## src/rtl/prb_scan_controller_pkg.sv

```systemverilog
// Shared definitions for the convolution scan controller: FSM state encoding and
// default array geometry.
package prb_scan_controller_pkg;

    localparam int unsigned DefInputWidth    = 4;
    localparam int unsigned DefInputWidthLog = 2;
    localparam int unsigned DefKernelWidth   = 3;
    localparam int unsigned DefKernelHeight  = 3;
    localparam int unsigned DefRowW          = 8;

    typedef enum logic [2:0] {
        StIdle,
        StClear,
        StIssue,
        StWait,
        StCommit,
        StDone
    } scan_state_e;

endpackage

```

## src/rtl/prb_scan_controller_counter.sv

```systemverilog
// Nested column/row counter for the scan: column wraps at the row end, row stops at
// the last latched row.
module prb_scan_counter #(
    parameter int unsigned INPUT_WIDTH     = 4,
    parameter int unsigned INPUT_WIDTH_LOG = 2,
    parameter int unsigned ROW_W           = 8
) (
    input  logic                       clk_i,
    input  logic                       rst_i,
    input  logic                       clear_i,
    input  logic                       advance_i,
    input  logic [ROW_W-1:0]           last_row_idx_i,
    output logic [INPUT_WIDTH_LOG-1:0] col_o,
    output logic [ROW_W-1:0]           row_o,
    output logic                       last_col_o,
    output logic                       last_row_o
);

    localparam logic [INPUT_WIDTH_LOG-1:0] ColLast = INPUT_WIDTH_LOG'(INPUT_WIDTH - 1);

    logic [INPUT_WIDTH_LOG-1:0] col_q, col_d;
    logic [ROW_W-1:0]           row_q, row_d;

    assign last_col_o = (col_q == ColLast);
    assign last_row_o = (row_q == last_row_idx_i);
    assign col_o      = col_q;
    assign row_o      = row_q;

    always_comb begin
        col_d = col_q;
        row_d = row_q;
        if (clear_i) begin
            col_d = '0;
            row_d = '0;
        end else if (advance_i) begin
            if (last_col_o) begin
                col_d = '0;
                // On the final column of the final row the row index is left in place.
                if (!last_row_o) begin
                    row_d = row_q + ROW_W'(1);
                end
            end else begin
                col_d = col_q + INPUT_WIDTH_LOG'(1);
            end
        end
    end

    always_ff @(posedge clk_i) begin
        if (rst_i) begin
            col_q <= '0;
            row_q <= '0;
        end else begin
            col_q <= col_d;
            row_q <= row_d;
        end
    end

endmodule

```

## src/rtl/prb_scan_controller.sv

```systemverilog
// Layer-pass sequencer: walks rows and columns, handshakes each column with the MAC
// array and strobes the partial result buffer.
module prb_scan_controller
    import prb_scan_controller_pkg::*;
#(
    parameter int unsigned INPUT_WIDTH     = DefInputWidth,
    parameter int unsigned INPUT_WIDTH_LOG = DefInputWidthLog,
    parameter int unsigned KERNEL_WIDTH    = DefKernelWidth,
    parameter int unsigned KERNEL_HEIGHT   = DefKernelHeight,
    parameter int unsigned ROW_W           = DefRowW
) (
    input  logic                       clock,
    input  logic                       reset,
    input  logic                       start,
    input  logic [ROW_W-1:0]           num_rows,
    input  logic                       mac_done,
    output logic                       col_req,
    output logic [INPUT_WIDTH_LOG-1:0] width_index,
    output logic [ROW_W-1:0]           row_index,
    output logic                       buf_clear,
    output logic                       buf_enable,
    output logic                       out_valid,
    output logic                       busy,
    output logic                       done
);

    localparam logic [INPUT_WIDTH_LOG-1:0] KwLast = INPUT_WIDTH_LOG'(KERNEL_WIDTH - 1);
    localparam logic [ROW_W-1:0]           KhLast = ROW_W'(KERNEL_HEIGHT - 1);

    scan_state_e      state_q, state_d;
    logic [ROW_W-1:0] num_rows_q, num_rows_d;
    logic             cnt_clear, cnt_advance;
    logic             last_col, last_row;

    prb_scan_counter #(
        .INPUT_WIDTH    (INPUT_WIDTH),
        .INPUT_WIDTH_LOG(INPUT_WIDTH_LOG),
        .ROW_W          (ROW_W)
    ) u_counter (
        .clk_i         (clock),
        .rst_i         (reset),
        .clear_i       (cnt_clear),
        .advance_i     (cnt_advance),
        .last_row_idx_i(num_rows_q - ROW_W'(1)),
        .col_o         (width_index),
        .row_o         (row_index),
        .last_col_o    (last_col),
        .last_row_o    (last_row)
    );

    always_comb begin
        state_d     = state_q;
        num_rows_d  = num_rows_q;
        cnt_clear   = 1'b0;
        cnt_advance = 1'b0;
        unique case (state_q)
            StIdle: begin
                if (start) begin
                    num_rows_d = num_rows;
                    cnt_clear  = 1'b1;
                    state_d    = StClear;
                end
            end
            StClear:  state_d = (num_rows_q == '0) ? StDone : StIssue;
            StIssue:  state_d = StWait;
            StWait: begin
                if (mac_done) begin
                    state_d = StCommit;
                end
            end
            StCommit: begin
                cnt_advance = 1'b1;
                state_d     = (last_col && last_row) ? StDone : StIssue;
            end
            StDone:   state_d = StIdle;
            default:  state_d = StIdle;
        endcase
    end

    always_ff @(posedge clock) begin
        if (reset) begin
            state_q    <= StIdle;
            num_rows_q <= '0;
        end else begin
            state_q    <= state_d;
            num_rows_q <= num_rows_d;
        end
    end

    always_comb begin
        col_req    = (state_q == StIssue);
        buf_clear  = (state_q == StClear);
        buf_enable = (state_q == StCommit) && (width_index >= KwLast);
        out_valid  = buf_enable && (row_index >= KhLast);
        busy       = (state_q != StIdle);
        done       = (state_q == StDone);
    end

    always_ff @(posedge clock) begin
        if (!reset) begin
            assert ($onehot0({col_req, buf_clear, buf_enable, done}));
            assert (!buf_enable || (state_q == StCommit));
        end
    end

endmodule

```

## config.mk

```make
export PLATFORM = ihp-sg13g2
export DESIGN_NAME = prb_scan_controller
export DESIGN_NICKNAME = d
export VERILOG_FILES = /design/src/rtl/prb_scan_controller_pkg.sv /design/src/rtl/prb_scan_controller_counter.sv /design/src/rtl/prb_scan_controller.sv
export SDC_FILE = /design/constraint.sdc
export NUM_CORES = 1
export LEC_CHECK = 0
export BUFFER_PORTS_ARGS = -buffer_cell sg13g2_buf_1
export CORE_MARGIN = 25
export CORE_UTILIZATION = 45
export CTS_CLUSTER_DIAMETER = 40
export DETAILED_ROUTE_END_ITERATION = 7
export GPL_ROUTABILITY_DRIVEN = 0
export PLACE_DENSITY = 0.65
export SYNTH_ARGS = -nofsm -noshare
export SYNTH_HDL_FRONTEND = slang
export SYNTH_SLANG_ARGS = --single-unit
```

## constraint.sdc

```tcl
create_clock -name clock -period 1.7 [get_ports clock]
set_clock_uncertainty 0.1 [all_clocks]
set_input_delay 0.34 -clock clock [delete_from_list [all_inputs] [get_ports clock]]
set_output_delay 0.34 -clock clock [all_outputs]
set_load 0.02 [all_outputs]
```

# [Word-level counts from Yosys, hierarchy flattened]
# Cells that the tools add are included.
[op_classes] n_addsub=3 magnitude_cmp=2 n_eq_ne=9 muxes=9 bitwise_logic=1 reduce_logical=10
[ops] op="case mux 3 bit (5 select lines)" n=1
[ops] op="2-to-1 mux 3 bit" n=4
[ops] op="adder 8 x 1 -> 8 bit, second input constant" n=1
[ops] op="== test 8 bit" n=1
[ops] op=">= comparator 8 x 2 -> 1 bit, second input constant" n=1
[ops] op="logical NOT 8 bit" n=1
[ops] op="subtractor 8 x 1 -> 8 bit, second input constant" n=1
[ops] op="== test 3 x 2 -> 1 bit, second input constant" n=2
[ops] op="== test 3 bit, second input constant" n=2
[ops] op="!= test 2 bit, second input constant" n=2
[ops] op="AND reduction 2 bit" n=2
[ops] op="== test 3 x 1 -> 1 bit, second input constant" n=1
[ops] op="logical AND 1 bit" n=3
[ops] op="logical NOT 3 bit" n=1
[ops] op="2-to-1 mux 1 bit" n=3
[ops] op="AND reduction 3 bit" n=1
[ops] op="nonzero test 3 bit" n=1
[ops] op="adder 2 x 1 -> 2 bit, second input constant" n=1
[ops] op="== test 2 bit, second input constant" n=1
[ops] op=">= comparator 2 bit, second input constant" n=1
[ops] op="2-to-1 mux 2 bit" n=1
[ops] op="OR reduction 2 bit" n=1
[ops] op="inverter 1 bit" n=1
[totals] ff_bits=21 in_bits=12 output_inout_bits=16 word_cells=38

# [Depth between registers and ports, before layout]
# Gate-level depths: netlist of the first run.
[logic_depth] word_depth=5 depth_mapped=8 depth_no_buf=6

# [Cells and area by module]
# Synthesis of the first run repeated with hierarchy kept, for this count alone.
[unflattened] cells_unflattened=163 hier_area_um2=2463.9
[by_module_without_submodules] module="prb_scan_counter" n_inst=1 cells_per_inst=77 area_each_um2=1246.5 seq_area_each_um2=489.9
[by_module_without_submodules] module="prb_scan_controller" n_inst=1 cells_per_inst=86 area_each_um2=1217.4 seq_area_each_um2=538.9

# [Worst setup path before layout of the first run]
# OpenSTA, ideal clock, no wires.
[synth_timing] kind="register to register" start="register u_counter.row_q[5], in the netlist u_counter.row_o[5]" end="register u_counter.row_q[2], in the netlist u_counter.row_o[2]" setup_time_ns=0.122 arrival_ns=1.167 t_required_ns=1.478 setup_slack_ns=0.312 stages_incl_launch_ff=8 path_buffers=1 period_less_slack_ns=1.388 cell_sequence="dfrbpq_1 > xor2_1 > mux2_1 > a22oi_1 > nor4_2 > buf_8 > nor4_1 > mux2_1"
[synth_between] elab_chain_len=3
[synth_lines] item="start, declared" line="prb_scan_controller_counter.sv:22" text="logic [ROW_W-1:0] row_q, row_d;"
[synth_lines] item="start signal, assigned" line="prb_scan_controller_counter.sv:54" text="row_q <= row_d;"
[synth_lines] item="== test 8 bit" line="prb_scan_controller_counter.sv:25" text="assign last_row_o = (row_q == last_row_idx_i);"
[synth_lines] item="inverter 1 bit (no line)"
[synth_lines] item="AND reduction 3 bit (no line)"
# Every way passes these cells.
# A chain may end at the register's enable or synchronous reset.

# [Worst setup path after layout of the first run]
[layout_timing] start="register state_q[0]" end="output out_valid"
[layout_between] elab_chain_len=3
[layout_lines] item="start, declared" line="prb_scan_controller.sv:30" text="scan_state_e state_q, state_d;"
[layout_lines] item="start signal, assigned" line="prb_scan_controller.sv:82" text="state_q <= StIdle;"
[layout_lines] item="start signal, assigned" line="prb_scan_controller.sv:85" text="state_q <= state_d;"
[layout_lines] item="== test 3 bit" line="prb_scan_controller.sv:93" text="buf_enable = (state_q == StCommit) && (width_index >= KwLast);"
[layout_lines] item="logical AND 1 bit" line="prb_scan_controller.sv:93"
[layout_lines] item="logical AND 1 bit" line="prb_scan_controller.sv:94" text="out_valid = buf_enable && (row_index >= KhLast);"
[layout_lines] item="end, declared" line="prb_scan_controller.sv:22" text="output logic out_valid,"
# Every way passes these cells.

==> out/results.tsv, run 1 <==
metric	value	unit
rsz0062_at_grt	no	
hold-path-endpoint	num_rows_q[7]	
worstPathMaxFanout	7	
yosys_warnings	1	
antenna_found_initial	0	
synth-seq-area-share	40.2	%
worst_r2r_startpoint	num_rows_q[2]	
drt_iter0_markers	86	
drive_above_1_share	6.06	%
numClockSinks	21	
p_leak	157	nW
status	completed	
r2r_cells	7	
tns	0	ps
p_per_area	448	mW/mm^2
start_util	47.6	%
synth_cell_type_count	31	
grt_pass1_wl	7800	um
n_tap_cell	0	
grt_max_degree	9	
clk_pin_slew_worst_paths	40	ps
synthesis.area	0.00256	sq mm
r2r_end	u_counter.row_o[3]	
io_pins	28	
cts_buffer_depth	2	
required	1260	ps
synth_ff_type	dfrbpq_1	
hold_violations	0	
crit_chain	nor2_2 > nand3_1 > buf_1 > a21oi_1 > buf_1	
nNetsFinal	242	
synth_most_common_cell	nand2_1	
track_usage	4.43	%
power	1.34	mW
setup_violations	0	
diodes	0	
cts_tree	built	
synth_largest_area_cell	dfrbpq_1	
cp-end-kind	output pin	
hp-class	input pin to register	
fillers	327	
port-buffer-count	27	
vias	1275	
totalWireLength	4750	um
die_h	125	um
cp.arrival	1080	ps
crit_buf_inv	2	
ctsRootBufferMaster	buf_4	
seq_area	0.00103	sq mm
hold_depth	3	
synth_common_cells	25 x nand2_1, 21 x dfrbpq_1, 19 x nor2_1, 12 x a21oi_1	
min_from	num_rows[7]	
cts.htree.levels	2	
firstDrtPassIters	4	
overflow	0	
synthCells	171	
multi_input_area	0.00138	sq mm
synth_seq_cells	21	
cpPeakStageDelay	230	ps
postCtsSetupRepairBufs	0	
fmax	0.660	GHz
crit_family	buffers and inverters	
relSlewSlack	89.5	%
crit_type	register to output pin	
critical_path.most_common_cell	buf_1	
fin_crit_sh	89.2	%
tightest_slew	263	ps
coreArea	0.00538	sq mm
drv_cap	0	
crit_slowest_cell	dfrbpq_1	
clkLatencyLatePin	190	ps
syn_avg_cell_area	15.0	sq um
die_x	125	um
viasPerCell	5.52	
yosys-top-cells-area	dfrbpq_1 40%, mux2_1 7.8%, nand2_1 7.1%	
area_growth	16.5	%
numCtsBuffers	5	
fin_crit	1520	ps
drv_slew	0	
critPathLaunchType	register	
regToRegSetupSlack	190	ps
die-area	0.0157	sq mm
ir_drop	4880	uV
wire_per_inst	20.6	um
rows	19	
synthDominantCellAreaShare	40.2	%
antenna_left	0	
post-place-ws	202	ps
worst_slack	184	ps
grt_pass1_vias	1286	
drv_fanout	0	
place_hpwl	3890	um
drcViolationCount	0	
-- worst min-delay path, cell delays in order --
cell,delay (ps)
buf_1,50
nand2_1,30
a21oi_1,50
-- sequential cells by signal (all words and copies together) (netlist names) --
name / flops
u_counter.col_o: 2
state_q: 3
num_rows_q: 8
u_counter.row_o: 8
-- power breakdown --
part | switching (mW) | total, mW | internal, mW
registers | 0.0412 | 0.774 | 0.733
clock network | 0.115 | 0.229 | 0.114
logic | 0.195 | 0.334 | 0.139
-- cell usage in the layout (no fill, tap or decap), types with 4 or more instances in the layout --
master,count
tiehi,21
inv_1,10
buf_4,6
nand3_1,5
or2_1,4
nor3_1,8
buf_1,38
a21oi_1,12
nor2_1,18
nor4_1,5
nand2_1,25
nor2b_1,6
and2_1,11
dfrbpq_1,21
mux2_1,11
-- stage by stage --
stage,utilization (%),cell area (sq um),hold WS (ps),std cells
detailed placement,53.7,2890,219,223
global route,55.5,2980,214,231
global placement,53.7,2890,210,223
floorplan,-,2710,190,191
CTS,55.4,2980,207,231
finish,55.5,2980,213,231
-- worst max-delay path by stage --
stage | from | endpoint | cells after the start
finish | state_q[0] | out_valid | 5
global route | num_rows_q[2] | u_counter.row_o[3] | 7
CTS | state_q[0] | out_valid | 5
floorplan | u_counter.row_o[5] | u_counter.row_o[2] | 7
detailed placement | num_rows_q[2] | u_counter.row_o[4] | 7
global placement | u_counter.row_o[5] | u_counter.row_o[3] | 7
-- cell type report --
class / count / area share (%)
Inverter: 8 / 1.52
Clock inverter: 3 / 0.547
Tie cell: 21 / 5.11
Clock buffer: 5 / 2.43
Timing Repair Buffer: 39 / 9.73
Multi-Input combinational cell: 134 / 46.2
Sequential cell: 21 / 34.5
-- logic make-up after synthesis --
group,share of synthesized area (%)
AOI/OAI and AO/OA,8.64
xor gates and xnor gates,3.40
buffers and inverters,5.88
DFF,40.2
muxes,8.58
other,0.283
and+or+nand+nor,33.0
-- metal layers --
| metal | vias up | routed length [um] | GRT usage (%) | part of all wire [%] |
|---|---|---|---|---|
| Metal1 | 696 | - | - | - |
| Metal2 | 548 | 2560 | 11.3 | 54 |
| Metal3 | 31 | 2100 | 6.90 | 44 |
| Metal4 | 0 | 94 | 0 | 2.0 |
| Metal5 | - | 0 | 0 | 0 |
-- what timing repair did --
action / CTS / global route
hold buffers: 0 / 0
endpoints found under the setup margin: 0 / 1
gates resized for setup: 0 / 1
Note: power is estimated with default switching activity, not from simulation.
==> run 2, diff against run 1 <==
- CORE_UTILIZATION: 45 -> 56
- PLACE_DENSITY: 0.65 -> 0.79
==> out/results.tsv, run 2 (synthesis gave the netlist of run 1 again) <==
metric	value	unit
status	completed	
routed-wl-metal3	2030	um
fmax	0.659	GHz
critical_path.most_common_cell	buf_1	
firstDrtPassIters	4	
required	1260	ps
tightest_slew	269	ps
diodes	0	
crit_type	register to output pin	
ir_drop	3970	uV
fin_crit_sh	89.3	%
nNetsFinal	241	
route.metal4.wl	77	um
tns	0	ps
totalWireLength	4640	um
crit_slowest_cell	dfrbpq_1	
cts_tree	built	
track_usage	4.79	%
viasPerCell	5.41	
final_common_cell	buf_1	
die-area	0.0138	sq mm
area_growth	15.2	%
cts_buffer_depth	2	
post-place-ws	216	ps
numClockSinks	21	
hold_violations	0	
drive_above_1_share	6.09	%
critPathLaunchType	register	
drv_fanout	0	
antenna_found_initial	0	
p_leak	92.8	nW
grt_pass1_wl	7450	um
cpPeakStageDelay	250	ps
ctsRootBufferMaster	buf_2	
p_per_area	432	mW/mm^2
antenna_left	0	
drcViolationCount	0	
grt_max_degree	9	
clkLatencyLatePin	200	ps
vias	1244	
relSlewSlack	89.3	%
start_util	59.7	%
fin_crit	1520	ps
worst_r2r_startpoint	num_rows_q[2]	
grt_pass1_vias	1262	
drv_cap	0	
min_from	num_rows[1]	
drv_slew	0	
die_x	118	um
cp.arrival	1080	ps
place_hpwl	3820	um
fillers	228	
numCtsBuffers	5	
worstPathMaxFanout	7	
rows	17	
drt_iter0_markers	94	
hp-class	input pin to register	
cp-startpoint	state_q[1]	
regToRegSetupSlack	200	ps
wire_per_inst	20.2	um
die_h	118	um
n_tap_cell	0	
overflow	0	
worst_slack	182	ps
crit_family	buffers and inverters	
io_pins	28	
clk_pin_slew_worst_paths	60	ps
cts.htree.levels	2	
crit_buf_inv	2	
layout_common_cells	37 x buf_1, 25 x nand2_1, 21 x dfrbpq_1, 21 x tiehi, 18 x nor2_1	
metal2Wirelength	2540	um
crit_chain	nor2_2 > nand3_1 > buf_1 > a21oi_1 > buf_1	
setup_violations	0	
rsz0062_at_grt	no	
coreArea	0.00429	sq mm
cp-end-kind	output pin	
port-buffer-count	27	
[run 2: worst min-delay path, cell delays in order]
cell	delay, ps
buf_1	50
nand2_1	30
a21oi_1	40
[run 2: metal layers]
layer,part of all wire (%),track usage (%),vias to the layer above
Metal4,1.7,0,0
Metal3,44,7.48,19
Metal2,55,12.2,528
Metal5,0,0,-
Metal1,-,-,697
[run 2: stage by stage]
stage / cells / instance area (sq um) / total power [mW] / util (%) / hold slack, ps
floorplan: 191 / 2710 / 1.03 / - / 190
global placement: 222 / 2880 / 1.10 / 67.2 / 213
detailed placement: 222 / 2880 / 1.12 / 67.2 / 217
CTS: 230 / 2940 / 1.28 / 68.7 / 191
global route: 230 / 2950 / 1.35 / 68.8 / 175
finish: 230 / 2950 / 1.27 / 68.8 / 198
[run 2: final cells by class]
type | count | area (sq um) | share of cell area, %
Clock inverter | 3 | 16.3 | 0.554
Inverter | 8 | 45.4 | 1.54
Sequential cell | 21 | 1030 | 34.9
Tie cell | 21 | 152 | 5.17
Clock buffer | 5 | 45.4 | 1.54
Multi-Input combinational cell | 134 | 1380 | 46.7
Timing Repair Buffer | 38 | 283 | 9.60
[run 2: final timing paths]
| path | endpoint | depth (start not counted) |
|---|---|---|
| hold / removal | num_rows_q[1] | 3 |
| setup / recovery | out_valid | 5 |
| hold reg to reg | num_rows_q[7] | 2 |
| setup reg to reg | u_counter.row_o[3] | 7 |
[run 2: what timing repair did]
| item | 4_1_cts | 5_1_grt |
|---|---|---|
| setup buffers | 0 | 0 |
| resized for setup | 0 | 1 |
| hold buffers | 0 | 0 |
| endpoints found under the setup margin | 0 | 1 |
[run 2: where the power goes]
| part | switching (mW) | internal (mW) |
|---|---|---|
| registers | 0.0418 | 0.730 |
| logic | 0.197 | 0.139 |
| clock network | 0.104 | 0.0639 |
| total | 0.342 | 0.932 |
==> run 3, diff against run 2 <==
- ABC_AREA: not set -> 1
- GPL_TIMING_DRIVEN: not set -> 0
- clock period: 1.7 -> 1.6 ns (I/O delays scaled with it)
==> out/results.tsv, run 3 <==
metric	value	unit
status	completed	
numCtsBuffers	5	
viasPerCell	5.25	
worstPathMaxFanout	8	
synth_seq_cells	21	
multi_input_area	0.00131	sq mm
setup_violations	0	
placed_area	0.00278	sq mm
power	1.71	mW
fmax	0.641	GHz
regToRegSetupSlack	40	ps
clkLatencyLatePin	200	ps
drive_above_1_share	14.6	%
hold_violations	0	
yosys_warnings	1	
fin_worst_hold_slack	202	ps
grt_pass1_vias	1253	
required	1580	ps
synthCells	182	
diodes	0	
place_hpwl	3700	um
cts_tree	built	
die-area	0.0133	sq mm
synthDominantCellAreaShare	42.8	%
p_per_area	563	mW/mm^2
drv_fanout	0	
io_pins	28	
post-place-ws	-161	ps
drv_slew	0	
grt_max_degree	9	
crit_chain	nor2_2 > nand3_1 > nor2_2 > nand3_1 > buf_1 > nand2_2 > xnor2_1 > nor2_2 > nand2_2 > buf_8 > nand2_2 > nand2_1 > a21oi_1	
drt_iter0_markers	76	
die_h	115	um
synth_most_common_cell	nand2_1	
fin_crit	1560	ps
drcViolationCount	0	
wire_per_inst	18.2	um
cp-end-kind	register	
numClockSinks	21	
rows	16	
rsz0062_at_grt	yes	
start_util	61.3	%
firstDrtPassIters	4	
n_tap_cell	0	
antenna_left	0	
port-buffer-count	27	
cts.htree.levels	2	
yosys-top-cells-area	dfrbpq_1 43%, nand2_1 12%, a21oi_1 7.6%	
crit_slowest_cell	dfrbpq_2	
p_leak	65.7	nW
hp-class	input pin to register	
area_growth	26.4	%
synth_largest_area_cell	dfrbpq_1	
relSlewSlack	86.9	%
ctsRootBufferMaster	buf_2	
crit_family	simple AND/OR/NAND/NOR gates	
seq_area	0.00103	sq mm
clk_pin_slew_worst_paths	70	ps
worst_slack	40.8	ps
synth_cell_type_count	19	
crit_buf_inv	2	
final_common_cell	buf_1	
antenna_found_initial	0	
syn_avg_cell_area	13.2	sq um
tightest_slew	328	ps
final_area	0.00304	sq mm
cpPeakStageDelay	210	ps
synth_common_cells	40 x nand2_1, 24 x inv_1, 21 x dfrbpq_1, 20 x a21oi_1, 14 x nand3_1	
synth-seq-area-share	42.8	%
drv_cap	0	
vias	1334	
cts_buffer_depth	2	
post-route-util	77.5	%
critPathLaunchType	register	
cp.arrival	1540	ps
synthesis.area	0.00240	sq mm
fillers	196	
track_usage	4.73	%
ir_drop	9790	uV
synth_ff_type	dfrbpq_1	
crit_type	register to register	
fin_crit_sh	97.4	%
coreArea	0.00392	sq mm
totalWireLength	4620	um
die_x	115	um
overflow	0	
layout_common_cells	43 x buf_1, 28 x nand2_1, 26 x inv_1	
grt_pass1_wl	7290	um
nNetsFinal	265	
-- run 3: changes by cell type after synthesis, sizes merged, moves of 3 or more --
cell   change
mux2      -12
a22oi      -3
a21oi      +7
or2        -4
nor4       -7
and2      -11
o21ai      +9
nor2       -3
xnor2      +9
buf        -6
inv       +16
nand2     +17
nand3      +9
-- run 3: worst register-to-register path: cells and delay by family (launching register included) --
kind                      cells  stage delay, ps
AOI/OAI and AO/OA             1              70
xor gates and xnor gates      1              70
buffers and inverters         2             190
DFF                           1             210
and+or+nand+nor               9             810
-- run 3: final cells by class --
| type | count | area share [%] |
|---|---|---|
| plain buffers | 1 | 0.239 |
| clock buffers | 5 | 1.49 |
| clock inverters | 3 | 0.538 |
| inverters | 24 | 4.36 |
| multi-input cells | 135 | 43.2 |
| flip-flops and latches | 21 | 34.1 |
| tie cells | 21 | 5.02 |
| repair buffers | 44 | 11.1 |
-- run 3: cells by family (layout without fill, tap and decap cells) --
kind of cell | Yosys count | after routing | share of synthesized area, %
compound gates | 31 | 31 | 11.9
other cells | 1 | 21 | 0.302
buf+inv | 25 | 77 | 5.74
xor+xnor | 14 | 14 | 8.46
flops | 21 | 21 | 42.8
simple gates | 90 | 90 | 30.7
-- run 3: routing by layer --
| layer | wire length, um | global-route usage [%] | up-vias |
|---|---|---|---|
| Metal1 | - | - | 731 |
| Metal5 | 0 | 0 | - |
| Metal4 | 221 | 0 | 0 |
| Metal2 | 2460 | 12.1 | 560 |
| Metal3 | 1940 | 7.33 | 43 |
-- run 3: what timing repair did --
item,CTS,global route
pin swaps,4,11
setup buffers,4,8
hold endpoints to repair,0,0
hold buffers,0,0
resized for setup,6,21
endpoints found under the setup margin,8,12
-- run 3: power by group --
group          total [mW]  internal (mW)  switching (mW)
Combinational       0.638          0.246           0.392
Clock               0.181         0.0680           0.113
Sequential          0.890          0.841          0.0487
-- run 3: through the flow --
stage / setup TNS (ps) / instances
after CTS: 0 / 246
after global routing: -813 / 254
after floorplan: 0 / 202
after detailed placement: -1050 / 234
final: 0 / 254
after global placement: -0.970 / 229
-- run 3: path summary, 6_finish.rpt --
kind                        end  cells past startpoint     startpoint
max          u_counter.row_o[1]                     13  num_rows_q[0]
min               num_rows_q[7]                      3    num_rows[7]
max reg2reg  u_counter.row_o[1]                     13  num_rows_q[0]
min reg2reg       num_rows_q[7]                      2  num_rows_q[7]
